<file path="config.mk">
export PLATFORM = ihp-sg13g2
export DESIGN_NAME = cache_arbiter
export DESIGN_NICKNAME = d
export VERILOG_FILES = /design/src/rtl/cache_arbiter.sv
export SDC_FILE = /design/constraint.sdc
export NUM_CORES = 1
export LEC_CHECK = 0
export BUFFER_PORTS_ARGS = -buffer_cell sg13g2_buf_2
export CAP_MARGIN = 5
export CORE_AREA = 20 20 179 182
export CTS_CLUSTER_SIZE = 4
export DETAILED_ROUTE_END_ITERATION = 12
export DIE_AREA = 0 0 199 202
export PLACE_DENSITY = 0.95
export SETUP_SLACK_MARGIN = 0.2
export SLEW_MARGIN = 20
export SYNTH_ARGS = -nofsm -noshare
export SYNTH_HDL_FRONTEND = slang
export SYNTH_SLANG_ARGS = --single-unit
</file>
<file path="constraint.sdc">
create_clock -name CLK -period 2.3 [get_ports CLK]
set_input_delay 0.575 -clock CLK [delete_from_list [all_inputs] [get_ports CLK]]
set_output_delay 0.575 -clock CLK [all_outputs]
set_load 0.02 [all_outputs]
</file>
<file path="src/rtl/cache_arbiter.sv">
// rtl/cache_arbiter.sv - two-port (fetch/data) arbiter onto a shared cache port; ARB_DPRIO_EN selects fixed D priority
module cache_arbiter #(
    parameter int ADDR_W   = 32,
    parameter int DATA_W   = 32,
    parameter int HOLD_CYC = 2,
    parameter int TMO_CYC  = 255
) (
    input  logic              CLK,
    input  logic              RST,
    input  logic              I_REQ,
    input  logic [ADDR_W-1:0] I_ADDR,
    output logic [DATA_W-1:0] I_DATA,
    output logic              I_ACK,
    output logic              I_ERR,
    input  logic              D_RREQ,
    input  logic              D_WE,
    input  logic [ADDR_W-1:0] D_ADDR,
    input  logic [DATA_W-1:0] D_DIN,
    output logic [DATA_W-1:0] D_DOUT,
    output logic              D_ACK,
    output logic              D_ERR,
    output logic [ADDR_W-1:0] C_ADDR,
    output logic [DATA_W-1:0] C_DIN,
    output logic              C_WE,
    output logic              C_RREQ,
    input  logic [DATA_W-1:0] C_DOUT,
    input  logic              C_RDY
);

    typedef enum logic [1:0] {S_IDLE, S_ISSUE, S_WAIT, S_RESP} state_t;

    localparam logic [3:0]  HOLD_N = 4'(HOLD_CYC);
    localparam logic [15:0] TMO_N  = 16'(TMO_CYC);

    state_t            state_q, state_d;
    logic [3:0]        hold_cnt_q, hold_cnt_d;
    logic [15:0]       tmo_cnt_q, tmo_cnt_d;
    logic [15:0]       tmo_inc;
    logic              gnt_d_q, gnt_d_d;     // 1: current transaction belongs to the D port
    logic              is_wr_q, is_wr_d;
    logic              c_we_q, c_we_d, c_rreq_q, c_rreq_d;
    logic [ADDR_W-1:0] c_addr_q, c_addr_d;
    logic [DATA_W-1:0] c_din_q, c_din_d;
    logic [DATA_W-1:0] i_data_q, i_data_d, d_dout_q, d_dout_d;
    logic              i_ack_q, i_ack_d, i_err_q, i_err_d;
    logic              d_ack_q, d_ack_d, d_err_q, d_err_d;
    logic              d_pend;
    logic              pick_d;

    assign d_pend  = D_RREQ | D_WE;
    assign tmo_inc = tmo_cnt_q + 16'd1;

`ifdef ARB_DPRIO_EN
    assign pick_d = d_pend;
`else
    logic last_d_q, last_d_d;                // 1: D was granted last, so I wins a tie next
    assign pick_d = d_pend & (~I_REQ | ~last_d_q);
`endif

    // Next-state and registered-output logic for the IDLE/ISSUE/WAIT/RESP sequence
    always_comb begin
        state_d    = state_q;
        hold_cnt_d = hold_cnt_q;
        tmo_cnt_d  = tmo_cnt_q;
        gnt_d_d    = gnt_d_q;
        is_wr_d    = is_wr_q;
        c_we_d     = c_we_q;
        c_rreq_d   = c_rreq_q;
        c_addr_d   = c_addr_q;
        c_din_d    = c_din_q;
        i_data_d   = i_data_q;
        d_dout_d   = d_dout_q;
        i_ack_d    = i_ack_q;
        i_err_d    = i_err_q;
        d_ack_d    = d_ack_q;
        d_err_d    = d_err_q;
`ifndef ARB_DPRIO_EN
        last_d_d   = last_d_q;
`endif
        case (state_q)
            S_IDLE: begin
                if (I_REQ || d_pend) begin
                    gnt_d_d    = pick_d;
                    is_wr_d    = pick_d & D_WE;   // write wins when D_WE and D_RREQ are both set
                    c_we_d     = pick_d & D_WE;
                    c_rreq_d   = ~(pick_d & D_WE);
                    c_addr_d   = pick_d ? D_ADDR : I_ADDR;
                    if (pick_d) begin
                        c_din_d = D_DIN;
                    end
                    hold_cnt_d = 4'd1;
`ifndef ARB_DPRIO_EN
                    last_d_d   = pick_d;
`endif
                    state_d    = S_ISSUE;
                end
            end
            S_ISSUE: begin
                if (hold_cnt_q == HOLD_N) begin
                    c_we_d    = 1'b0;
                    c_rreq_d  = 1'b0;
                    tmo_cnt_d = 16'd0;
                    state_d   = S_WAIT;
                end else begin
                    hold_cnt_d = hold_cnt_q + 4'd1;
                end
            end
            S_WAIT: begin
                if (C_RDY) begin
                    if (!is_wr_q) begin
                        if (gnt_d_q) d_dout_d = C_DOUT;
                        else         i_data_d = C_DOUT;
                    end
                    d_ack_d = gnt_d_q;
                    i_ack_d = ~gnt_d_q;
                    state_d = S_RESP;
                end else if (tmo_inc == TMO_N) begin
                    d_ack_d = gnt_d_q;
                    i_ack_d = ~gnt_d_q;
                    d_err_d = gnt_d_q;
                    i_err_d = ~gnt_d_q;
                    state_d = S_RESP;
                end else begin
                    tmo_cnt_d = tmo_inc;
                end
            end
            S_RESP: begin
                i_ack_d    = 1'b0;
                d_ack_d    = 1'b0;
                i_err_d    = 1'b0;
                d_err_d    = 1'b0;
                tmo_cnt_d  = 16'd0;
                hold_cnt_d = 4'd0;
                state_d    = S_IDLE;
            end
            default: state_d = S_IDLE;
        endcase
    end

    // State and output registers with synchronous active-low reset
    always_ff @(posedge CLK) begin
        if (!RST) begin
            state_q    <= S_IDLE;
            hold_cnt_q <= 4'd0;
            tmo_cnt_q  <= 16'd0;
            gnt_d_q    <= 1'b0;
            is_wr_q    <= 1'b0;
            c_we_q     <= 1'b0;
            c_rreq_q   <= 1'b0;
            c_addr_q   <= '0;
            c_din_q    <= '0;
            i_data_q   <= '0;
            d_dout_q   <= '0;
            i_ack_q    <= 1'b0;
            i_err_q    <= 1'b0;
            d_ack_q    <= 1'b0;
            d_err_q    <= 1'b0;
`ifndef ARB_DPRIO_EN
            last_d_q   <= 1'b0;
`endif
        end else begin
            state_q    <= state_d;
            hold_cnt_q <= hold_cnt_d;
            tmo_cnt_q  <= tmo_cnt_d;
            gnt_d_q    <= gnt_d_d;
            is_wr_q    <= is_wr_d;
            c_we_q     <= c_we_d;
            c_rreq_q   <= c_rreq_d;
            c_addr_q   <= c_addr_d;
            c_din_q    <= c_din_d;
            i_data_q   <= i_data_d;
            d_dout_q   <= d_dout_d;
            i_ack_q    <= i_ack_d;
            i_err_q    <= i_err_d;
            d_ack_q    <= d_ack_d;
            d_err_q    <= d_err_d;
`ifndef ARB_DPRIO_EN
            last_d_q   <= last_d_d;
`endif
        end
    end

    assign I_DATA = i_data_q;
    assign I_ACK  = i_ack_q;
    assign I_ERR  = i_err_q;
    assign D_DOUT = d_dout_q;
    assign D_ACK  = d_ack_q;
    assign D_ERR  = d_err_q;
    assign C_ADDR = c_addr_q;
    assign C_DIN  = c_din_q;
    assign C_WE   = c_we_q;
    assign C_RREQ = c_rreq_q;

endmodule

</file>
==> key figures, run 1 <==
Status
  – Outcome: finished with violations
  – Failing checks: fanout limit

Floorplanning
  – Horiz. Die Dim: 199 um
  – Rows: 42
  – Num ports: 268
  – Core area: 0.0251 mm^2
  – # Taps: 0
  – Full die area: 0.0402 mm^2
  – Die height: 202 um
  – Initial Utilization: 55.4%

Synthesis
  – Synthesized cell area: 0.0139 mm^2
  – Library cells used by synthesis: 35
  – Yosys reg bits: 158
  – Sequential fraction of the synthesis area: 55.5%
  – Main area contributors after synthesis: dfrbpq_1 (56%), mux2_1 (8.3%), a21oi_1 (5.8%), nand2_1 (4.8%), nor2_1 (4.6%)
  – Top cell type's share of synthesized area: 55.5%
  – Largest area contributor in the netlist: dfrbpq_1
  – Syn Inst Count: ~800
  – Syn Area/Cell: about 18 um^2
  – Ys Warns: 1

Timing
  – Final period util: between 70% and 80%
  – Clock skew: 0.00582 ns
  – Worst setup margin: 0.584 ns
  – Worst slew margin: 79.9%
  – Final setup viols: 0
  – Final min period: around 1.7 ns
  – FMAX: 583 MHz
  – RSZ-0062 raised after global routing: no
  – WHS: 0.299 ns
  – Worst Tran Pin Value: ~0.5 ns
  – Total negative slack: 0 ns
  – Max-fanout violation count: 1
  – Final Hold Vio Count: 0
  – Max Slew Vio Count: 0

Global route
  – Initial antenna violation count: 0
  – Vias in the first global route: roughly 7500
  – First-pass GRT wire length: 56100 um
  – Tot GR Track Use: 12.3%
  – Pin count of the biggest net entering global routing: 17
  – Overflow after GRT: 0

Drt
  – DRC: 0
  – TritonRoute pass-1 iters: 5
  – DR vias/cell: 5.87
  – Post-DRT Antenna Nets: 0
  – Vias post-DR: 7549
  – Wirelength per Cell: 29.4 um
  – Post-Route WL: 37800 um
  – Initial DRC count: 520

Worst setup path
  – Worst EP required: 2.52 ns
  – Cells along the critical path: buf_1, nand2_2, nor4_1, buf_1, buf_1, buf_1, buf_1, nand2_1, a21oi_1
  – Critical Path AT: 1.94 ns
  – Slowest CP cell: dfrbpq_1
  – Worst setup SP type: register
  – Setup Crit Path Kind: reg2reg
  – Crit path largest cell delay: ~0.25 ns
  – Crit end category: register
  – Most common cell on crit path: buf_1
  – Max FO, Critical Path: 8

CTS
  – CTS Buffer Depth: 3
  – Setup Buffers After CTS: 0
  – CTS resizes: 0
  – Clk root buf: buf_8
  – Total CTS buffers: 49
  – Clock latency on the worst-skew pair: 0.37 ns
  – TritonCTS clock tree: built
  – H-tree levels: 5
  – Clock transition at path regs: 0.03 ns
  – CTS sink count: around 160
  – Hold_buf cts: 0

Power and ir drop
  – Seq pwr share: 52.1%
  – Psw: 1.37 mW
  – Combinational Power Share: 8.3%
  – Leakage: between 500 and 600 nW
  – Clock power share: 39.7%
  – VDD IR max: 0.00792 V
  – Int Pwr: 6.18 mW
  – PnR Total Power: roughly 7.5 mW
  – Sw Share: 18.1%
  – PwrDens: between 300 and 400 mW/mm^2

Final layout
  – # diodes: 0
  – Multi-input gate area: 0.00547 mm^2
  – Number of fill cells: 978
  – Final nets: roughly 1400
  – Seq. cell area: 0.00774 mm^2
  – Share of cells above drive strength 1: 25.5%
  – Area growth from synthesis to layout: 35.9%

Place
  – DP Worst Slack: 0.439 ns
  – Dpl hpwl: ~28000 um
  – Placer congestion estimate: 0.619
  – Buffers on Ports: approximately 270

Flow run
  – Max-cap violations: 0

Worst hold path
  – Hold Path Class: reg2reg
## final timing paths
path                           start                       to  slack [ns]  cells past startpoint
min            C_DIN[0]$_SDFFE_PN0P_    C_DIN[0]$_SDFFE_PN0P_        0.30                      2
min reg2reg    C_DIN[0]$_SDFFE_PN0P_    C_DIN[0]$_SDFFE_PN0P_        0.30                      2
max reg2reg  state_q[1]$_SDFFE_PN0P_  I_DATA[15]$_SDFFE_PN0P_        0.58                      9
max          state_q[1]$_SDFFE_PN0P_  I_DATA[15]$_SDFFE_PN0P_        0.58                      9
## critical path: cells and delay by family, from the launching register on
kind / cells / cell delay [ns]
DFF: 1 / 0.25
and+or+nand+nor: 3 / 0.39
buffers and inverters: 5 / 0.83
AOI/OAI and AO/OA: 1 / 0.11
## flip-flops by register name, indices dropped and copies added (netlist names), 2 cells and up
name / flops
C_ADDR: 32
C_DIN: 32
D_DOUT: 32
I_DATA: 32
tmo_cnt_q: 16
hold_cnt_q: 4
state_q: 2
## layer usage
metal   vias to the layer above  wire length, um  track usage, %  share of wire (%)
Metal5                        -               70               0               0.19
Metal4                        6             2420            1.31                6.4
Metal3                      351            14500            16.6                 38
Metal2                     3547            20800            33.2                 55
Metal1                     3645                -               -                  -
## power groups by stage
stage	Combinational [mW]	Sequential, mW	Clock [mW]
2_1_floorplan	0.290	4.00	0
3_3_place_gp	0.573	3.95	0
3_5_place_dp	0.593	3.95	0
4_1_cts	0.608	3.93	3.00
5_1_grt	0.675	3.93	3.11
6_report	0.624	3.93	2.99
## metrics by stage
step	instances	utilization [%]	area, um^2
after CTS	1286	75.4	18900
after global routing	1286	75.4	18900
after detailed placement	1235	69.3	17400
final	1286	75.4	18900
after floorplan	952	-	15100
after global placement	1234	69.3	17400
## Yosys cell counts
master    number
a21o_2         1
a21oi_1       89
a21oi_2        1
a22oi_1        5
and2_1        39
and3_1         2
buf_1         22
buf_2         28
buf_4         10
buf_8          4
dfrbpq_1     158
inv_1         10
inv_2          1
inv_4          1
mux2_1        64
mux2_2         1
nand2_1       93
nand2_2        1
nand2b_1      33
nand3_1       43
nand3b_1       2
nand4_1       10
nor2_1        88
nor2b_1        6
nor2b_2        1
nor3_1        37
nor4_1         5
nor4_2         2
o21ai_1       31
or3_1          1
or4_1          1
or4_2          1
tiehi          1
xnor2_1        2
xor2_1         1
## final cells by class
cell class | instances | area share [%]
clock inverter | 2 | 0.0574
sequential | 158 | 40.8
timing repair buffer | 347 | 15.9
inverter | 12 | 0.383
clock buffer | 49 | 7.94
tie | 158 | 6.05
multi-input combinational | 560 | 28.9
## layout by cell type, fill, tap and decap left out, types with 2 or more instances in the layout
cell	synthesis	final
xnor2_1	2	2
dfrbpq_1	158	158
a22oi_1	5	5
nor3_1	37	37
tiehi	1	158
and3_1	2	2
nand4_1	10	10
buf_2	28	269
nand2b_1	33	33
nand3b_1	2	2
a21oi_1	89	89
buf_8	4	33
buf_1	22	78
inv_1	10	12
nor4_2	2	2
nand3_1	43	43
nand2_1	93	93
nor2b_1	6	6
o21ai_1	31	31
nor4_1	5	5
nor2_1	88	88
mux2_1	64	64
buf_16	0	16
and2_1	39	39
## cells by family after synthesis
| kind of cell | synth area share (%) |
|---|---|
| AND/OR/NAND/NOR | 22.0 |
| AO/OA/AOI/OAI | 8.41 |
| flip-flops | 55.5 |
| XOR/XNOR | 0.312 |
| buffers and inverters | 5.21 |
| other | 0.0521 |
| multiplexers | 8.47 |
(Power assumes the default switching activity.)
==> inputs of run 2 (changes only) <==
- CORE_AREA: 20 20 179 182 -> 20 20 194 197
- DIE_AREA: 0 0 199 202 -> 0 0 214 217
- PLACE_DENSITY: 0.95 -> 0.87
- clock period: 2.3 -> 1.39 ns (I/O delays scaled with it)
==> run 2 against run 1 <==
  * Critical path depth is 2 lower
  * Worst hold slack worse by 0.14 ns
  * Largest cell class unchanged
  * The flow still finishes with violations (fanout limit)
  * Fmax is 48% higher
  * Global-route usage down 2.6 points
==> key figures, run 2 (synthesis results as in run 1) <==
Final layout
  – Final nets: 1458 (+2.7%)
  – # diodes: 0 (unchanged)
  – Non-filler cells, final: 1324 (+3.0%)
  – Area growth from synthesis to layout: 40.4%
  – Commonest non-fill, non-tap cell in the layout: buf_2
  – Share of cells above drive strength 1: 29.3% (+3.8 points)
  – Most frequent cells in the layout: buf_2 (293), tiehi (158), dfrbpq_1 (152)

Global route
  – Pin count of the biggest net entering global routing: 17 (unchanged)
  – Initial antenna violation count: 0 (unchanged)
  – Overflow after GRT: 0 (unchanged)
  – Tot GR Track Use: 9.67% (-2.6 points)
  – First-pass GRT wire length: 51600 um (-8.0%)
  – Vias in the first global route: 7364 (-1.2%)

Worst hold path
  – Hold-critical path depth: 3 (+1)
  – Hold Path Class: in2reg
  – Sink of the worst hold path: C_DIN[17]$_SDFFE_PN0P_
  – Worst hold start: D_DIN[17]

Drt
  – TritonRoute pass-1 iters: 5 (unchanged)
  – DR vias/cell: 5.48 (-6.7%)
  – Post-DRT Antenna Nets: 0 (unchanged)
  – Wirelength per Cell: 26.0 um (-12%)
  – DRC: 0 (unchanged)
  – Vias post-DR: 7254 (-3.9%)
  – Initial DRC count: 360 (-31%)
  – Post-Route WL: 34400 um (-9.0%)

CTS
  – Hold_buf cts: 0 (unchanged)
  – H-tree levels: 5 (unchanged)
  – CTS Buffer Depth: 3 (unchanged)
  – TritonCTS clock tree: built
  – CTS sink count: 158 (unchanged)
  – Clock transition at path regs: 0.02 ns (about the same)
  – Clk root buf: buf_8
  – Total CTS buffers: 49 (unchanged)
  – Clock latency on the worst-skew pair: 0.37 ns (about the same)

Worst setup path
  – Crit end category: register
  – Critical Path AT: 1.41 ns (-0.53 ns)
  – Worst setup SP type: register
  – Worst EP required: 1.64 ns (-0.88 ns)
  – Worst reg2reg startpoint: tmo_cnt_q[10]$_SDFFE_PN0P_
  – R2R setup slack: 0.23 ns (-0.35 ns)
  – RR Endpoint: tmo_cnt_q[2]$_SDFFE_PN0P_
  – Setup Crit Path Kind: reg2reg
  – Max FO, Critical Path: 7 (-1)
  – Cell depth of the worst flop-to-flop path: 7 (-2)

Timing
  – Final Hold Vio Count: 0 (unchanged)
  – Final setup viols: 0 (unchanged)
  – Max Slew Vio Count: 0 (unchanged)
  – Max-fanout violation count: 1 (unchanged)
  – Worst Tran Pin Value: 0.236 ns (-0.267 ns)
  – Total negative slack: 0 ns (unchanged)
  – Final period util: 83.5% (+8.9 points)
  – RSZ-0062 raised after global routing: yes
  – Worst slew margin: 90.6% (+11 points)
  – Clock skew: 0.00718 ns (+0.00136 ns)
  – Final min period: 1.16 ns (-0.555 ns)
  – FMAX: 862 MHz (+48%)

Place
  – Buffers on Ports: 267 (unchanged)
  – Inst Count DP: 1255 (+1.6%)
  – Dpl hpwl: 26600 um (-4.4%)
  – Placer congestion estimate: 0.626 (+1.1%)

Power and ir drop
  – PwrDens: 638 mW/mm^2 (+60%)
  – Leakage: 816 nW (+50%)
  – VDD IR max: 0.00789 V (-0.45%)

Floorplanning
  – Initial Utilization: 46.1% (-9.3 points)
  – # Taps: 0 (unchanged)
  – Horiz. Die Dim: 214 um (+7.5%)
  – Full die area: 0.0464 mm^2 (+16%)
  – Num ports: 268 (unchanged)
  – Rows: 46 (+9.5%)
  – Die height: 217 um (+7.4%)
  – Core area: 0.0302 mm^2 (+20%)

Status
  – Failing checks: fanout limit
  – Outcome: finished with violations

Flow run
  – Max-cap violations: 0 (unchanged)
[run 2: cell types whose count changed in the layout (fill, tap and decap cells not counted), moves of 2 or more]
cell,delta
buf_2,+24
buf_4,+11
buf_8,+10
buf_1,-7
dfrbpq_1,-6
dfrbpq_2,+6
nor2b_1,-3
nor2b_2,+3
nor4_1,-2
nor4_2,+2
[run 2: area by class of cell]
type                    instances  area (um^2)
tie cells                     158         1150
repair buffers                385         3570
multi-input cells             560         5520
inverters                      12         72.6
flip-flops and latches        158         7750
clock buffers                  49         1500
fillers                      1435        10600
clock inverters                 2         10.9
[run 2: worst max path at each step]
| stage | start | end | slack (ns) | cells past startpoint |
|---|---|---|---|---|
| after floorplan | D_WE | C_ADDR[16]$_SDFFE_PN0P_ | 0.26 | 7 |
| after detailed placement | D_WE | C_DIN[5]$_SDFFE_PN0P_ | 0.008 | 8 |
| after global placement | D_WE | C_DIN[2]$_SDFFE_PN0P_ | 0.08 | 8 |
| after global routing | state_q[1]$_SDFFE_PN0P_ | I_DATA[11]$_SDFFE_PN0P_ | 0.18 | 9 |
| after CTS | tmo_cnt_q[10]$_SDFFE_PN0P_ | tmo_cnt_q[14]$_SDFFE_PN0P_ | 0.20 | 7 |
| final | tmo_cnt_q[10]$_SDFFE_PN0P_ | tmo_cnt_q[2]$_SDFFE_PN0P_ | 0.23 | 7 |
[run 2: repair_timing]
item,4_1_cts,5_1_grt
hold endpoints to repair,0,0
pin swaps,2,8
resized for setup,18,26
setup buffers,3,15
endpoints found under the setup margin,88,134
[run 2: critical path, stage by stage (launching register included)]
cell and delay (ns):
dfrbpq_2 0.20, or4_1 0.22, nor4_2 0.13, buf_2 0.13, a21oi_2 0.08, buf_2 0.14, a21oi_1 0.10, nor2_1 0.05
[run 2: per-layer routing]
layer	wire [um]	part of all wire, %	vias to the layer above	global-route usage [%]
Metal5	28	0.081	-	0
Metal1	-	-	3723	-
Metal2	18700	54	3338	25.0
Metal4	1160	3.4	4	0.207
Metal3	14600	42	189	14.6
[run 2: per-stage QoR]
stage	utilization, %	worst slack, ns	cell area [um^2]	hold slack (ns)	power [mW]
floorplan	-	0.260	15100	0.285	7.09
detailed placement	58.6	0.00790	17700	0.295	7.55
global placement	58.6	0.0773	17700	0.285	7.52
finish	64.8	0.230	19600	0.158	12.5
CTS	64.0	0.198	19300	0.133	12.5
global route	64.8	0.176	19600	0.127	12.9
[run 2: where the power goes]
group | internal (mW) | switching, mW | total, mW
registers | 6.41 | 0.0832 | 6.49
clock network | 3.41 | 1.53 | 4.94
logic | 0.448 | 0.608 | 1.06
==> inputs of run 3 (changes only) <==
- clock period: 1.39 -> 1 ns (I/O delays scaled with it)
==> run 3 against run 2 <==
  * The run ends with fanout limit, setup timing unresolved
  * Core utilization rose by 25 points
  * Worst hold slack worse by 0.088 ns
  * First-iteration DRC count rose to 3.1 times the previous value
  * Clock skew up 0.0064 ns
  * Register-to-register slack got worse by 0.43 ns
  * Largest cell class is now buffers
  * Sequential cell count unchanged
  * Combinational power grew to 3.1 times the previous value
  * Fmax fell by 3.4%
  * Wire length rose by 95%
  * Critical path depth is the same
==> key figures, run 3 (synthesis results as in run 1) <==
Global route
  – Initial antenna violation count: 1 (+1)
  – Vias in the first global route: 9092 (+23%)
  – Pin count of the biggest net entering global routing: 17 (unchanged)
  – First-pass GRT wire length: 76600 um (+48%)
  – Tot GR Track Use: 15.0% (+5.3 points)
  – Overflow after GRT: 0 (unchanged)

Timing
  – Clock skew: 0.0136 ns (+0.00642 ns)
  – Worst Tran Pin Value: 0.314 ns (+0.0775 ns)
  – Final Hold Vio Count: 0 (unchanged)
  – Max Slew Vio Count: 0 (unchanged)
  – Final min period: 1.20 ns (+0.0413 ns)
  – RSZ-0062 raised after global routing: yes
  – Worst setup margin: -0.202 ns (-0.431 ns)
  – Worst slew margin: 87.5% (-3.1 points)
  – FMAX: 832 MHz (-3.4%)
  – WHS: 0.0707 ns (-0.0877 ns)
  – Max-fanout violation count: 1 (unchanged)
  – Final setup viols: 154 (+154)
  – Final period util: 120% (+37 points)

Drt
  – TritonRoute pass-1 iters: 5 (unchanged)
  – DR vias/cell: 6.53 (+19%)
  – Metal3 WL post-DR: 24100 um (+65%)
  – Metal4 wire len: 10500 um (+810%)
  – DRC: 0 (unchanged)
  – Routed length on Metal2: 32000 um (+72%)
  – Post-Route WL: 67000 um (+95%)
  – Post-DRT Antenna Nets: 0 (unchanged)
  – Initial DRC count: 1119 (+210%)
  – Wirelength per Cell: 41.9 um (+61%)
  – Vias post-DR: 10400 (+44%)

Worst hold path
  – Hold Path Class: in2reg

Worst setup path
  – Max FO, Critical Path: 4 (-3)
  – Crit end category: register
  – Worst setup endpoint: tmo_cnt_q[10]$_SDFFE_PN0P_
  – Setup Crit Path Kind: reg2reg
  – CP Launch Point: tmo_cnt_q[12]$_SDFFE_PN0P_
  – Cell depth of the worst flop-to-flop path: 7 (unchanged)
  – Worst reg2reg startpoint: tmo_cnt_q[12]$_SDFFE_PN0P_
  – R2R setup slack: -0.20 ns (-0.43 ns)
  – Critical Path AT: 1.45 ns (+0.04 ns)
  – Worst setup SP type: register
  – Worst EP required: 1.25 ns (-0.39 ns)
  – RR Endpoint: tmo_cnt_q[10]$_SDFFE_PN0P_

CTS
  – Clock latency on the worst-skew pair: 0.38 ns (about the same)
  – Clock transition at path regs: 0.03 ns (about the same)
  – CTS Buffer Depth: 3 (unchanged)
  – TritonCTS clock tree: built
  – CTS sink count: 158 (unchanged)
  – Total CTS buffers: 49 (unchanged)
  – Clk root buf: buf_8
  – H-tree levels: 5 (unchanged)

Final layout
  – Area growth from synthesis to layout: 93.5%
  – Commonest non-fill, non-tap cell in the layout: buf_1
  – Share of cells above drive strength 1: 52.9% (+24 points)
  – Final nets: 1730 (+19%)
  – Multi-input gate area: 0.00664 mm^2 (+20%)
  – Post-layout util: 89.3% (+25 points)
  – Seq. cell area: 0.00800 mm^2 (+3.2%)
  – Number of fill cells: 664 (-54%)
  – Non-filler cells, final: 1598 (+21%)
  – Cell area after layout: 0.0270 mm^2 (+38%)
  – Most frequent cells in the layout: buf_1 (260), buf_8 (230), buf_2 (163)
  – # diodes: 0 (unchanged)

Floorplanning
  – Horiz. Die Dim: 214 um (unchanged)
  – Initial Utilization: 46.1% (unchanged)
  – Full die area: 0.0464 mm^2 (unchanged)
  – Core area: 0.0302 mm^2 (unchanged)
  – # Taps: 0 (unchanged)
  – Die height: 217 um (unchanged)
  – Rows: 46 (unchanged)
  – Num ports: 268 (unchanged)

Flow run
  – Max-cap violations: 0 (unchanged)

Status
  – Outcome: finished with violations
  – Failing checks: fanout limit, setup timing

Place
  – Placer congestion estimate: 0.626 (+0.13%)
  – DP Area: 0.0190 mm^2 (+7.3%)
  – Inst Count DP: 1329 (+5.9%)
  – Buffers on Ports: 267 (unchanged)
  – Dpl hpwl: 28100 um (+5.6%)

Power and ir drop
  – PnR Total Power: 19.8 mW (+59%)
  – VDD IR max: 0.0183 V (+130%)
  – Leakage: 600 nW (-26%)
  – PwrDens: 736 mW/mm^2 (+15%)
[run 3: changes by cell type in the layout (fill, tap and decap cells not counted), moves of 65 or more]
cell	change
dfrbpq_2	+135
dfrbpq_1	-135
a21oi_2	+68
nor2_1	-65
nand2_2	+66
nor2_2	+65
buf_1	+189
buf_2	-130
a21oi_1	-68
nand2_1	-66
buf_8	+187
[run 3: worst max-delay path, stage by stage, from the launching register on]
cell,delay (ns)
dfrbpq_1,0.21
nor4_1,0.24
nor2b_2,0.20
buf_2,0.10
a21oi_2,0.10
buf_2,0.11
nand3_1,0.06
o21ai_1,0.07
[run 3: power breakdown]
part           switching [mW]  internal, mW  total (mW)
clock                    2.59          4.78        7.37
combinational            1.57          1.70        3.27
sequential              0.211          8.99        9.20
[run 3: worst min-delay path by stage]
stage	start	slack, ns	depth (start not counted)	end
after global routing	C_DOUT[27]	0.04	3	I_DATA[27]$_SDFFE_PN0P_
final	C_DOUT[13]	0.07	3	I_DATA[13]$_SDFFE_PN0P_
after global placement	C_DIN[1]$_SDFFE_PN0P_	0.28	2	C_DIN[1]$_SDFFE_PN0P_
after detailed placement	C_DIN[29]$_SDFFE_PN0P_	0.28	2	C_DIN[29]$_SDFFE_PN0P_
after CTS	C_DOUT[20]	0.04	3	I_DATA[20]$_SDFFE_PN0P_
after floorplan	tmo_cnt_q[10]$_SDFFE_PN0P_	0.28	1	tmo_cnt_q[10]$_SDFFE_PN0P_
[run 3: metal layers]
| layer | vias to the layer above | share of wire, % | track usage, % |
|---|---|---|---|
| Metal1 | 4266 | - | - |
| Metal2 | 5061 | 48 | 39.1 |
| Metal3 | 1073 | 36 | 20.3 |
| Metal4 | 30 | 16 | 2.69 |
| Metal5 | - | 0.65 | 0 |
[run 3: timing repair]
item | in CTS | in global routing
pin swaps | 132 | 85
setup buffers | 116 | 100
setup endpoints to repair | 292 | 292
gates resized for setup | 501 | 124
hold buffers | 0 | 0
[run 3: metrics by stage]
| stage | setup slack [ns] | setup TNS (ns) |
|---|---|---|
| after floorplan | -0.0351 | -1.18 |
| after global placement | -0.107 | -7.86 |
| after detailed placement | -0.160 | -12.66 |
| after CTS | -0.113 | -4.44 |
| after global routing | -0.270 | -22.86 |
| final | -0.202 | -17.55 |
[run 3: area by class of cell]
type | count | share of cell area, %
Clock buffer | 51 | 5.63
Multi-Input combinational cell | 560 | 24.6
Timing Repair Buffer | 657 | 35.5
Sequential cell | 158 | 29.6
Clock inverter | 2 | 0.0404
Inverter | 12 | 0.289
Tie cell | 158 | 4.25
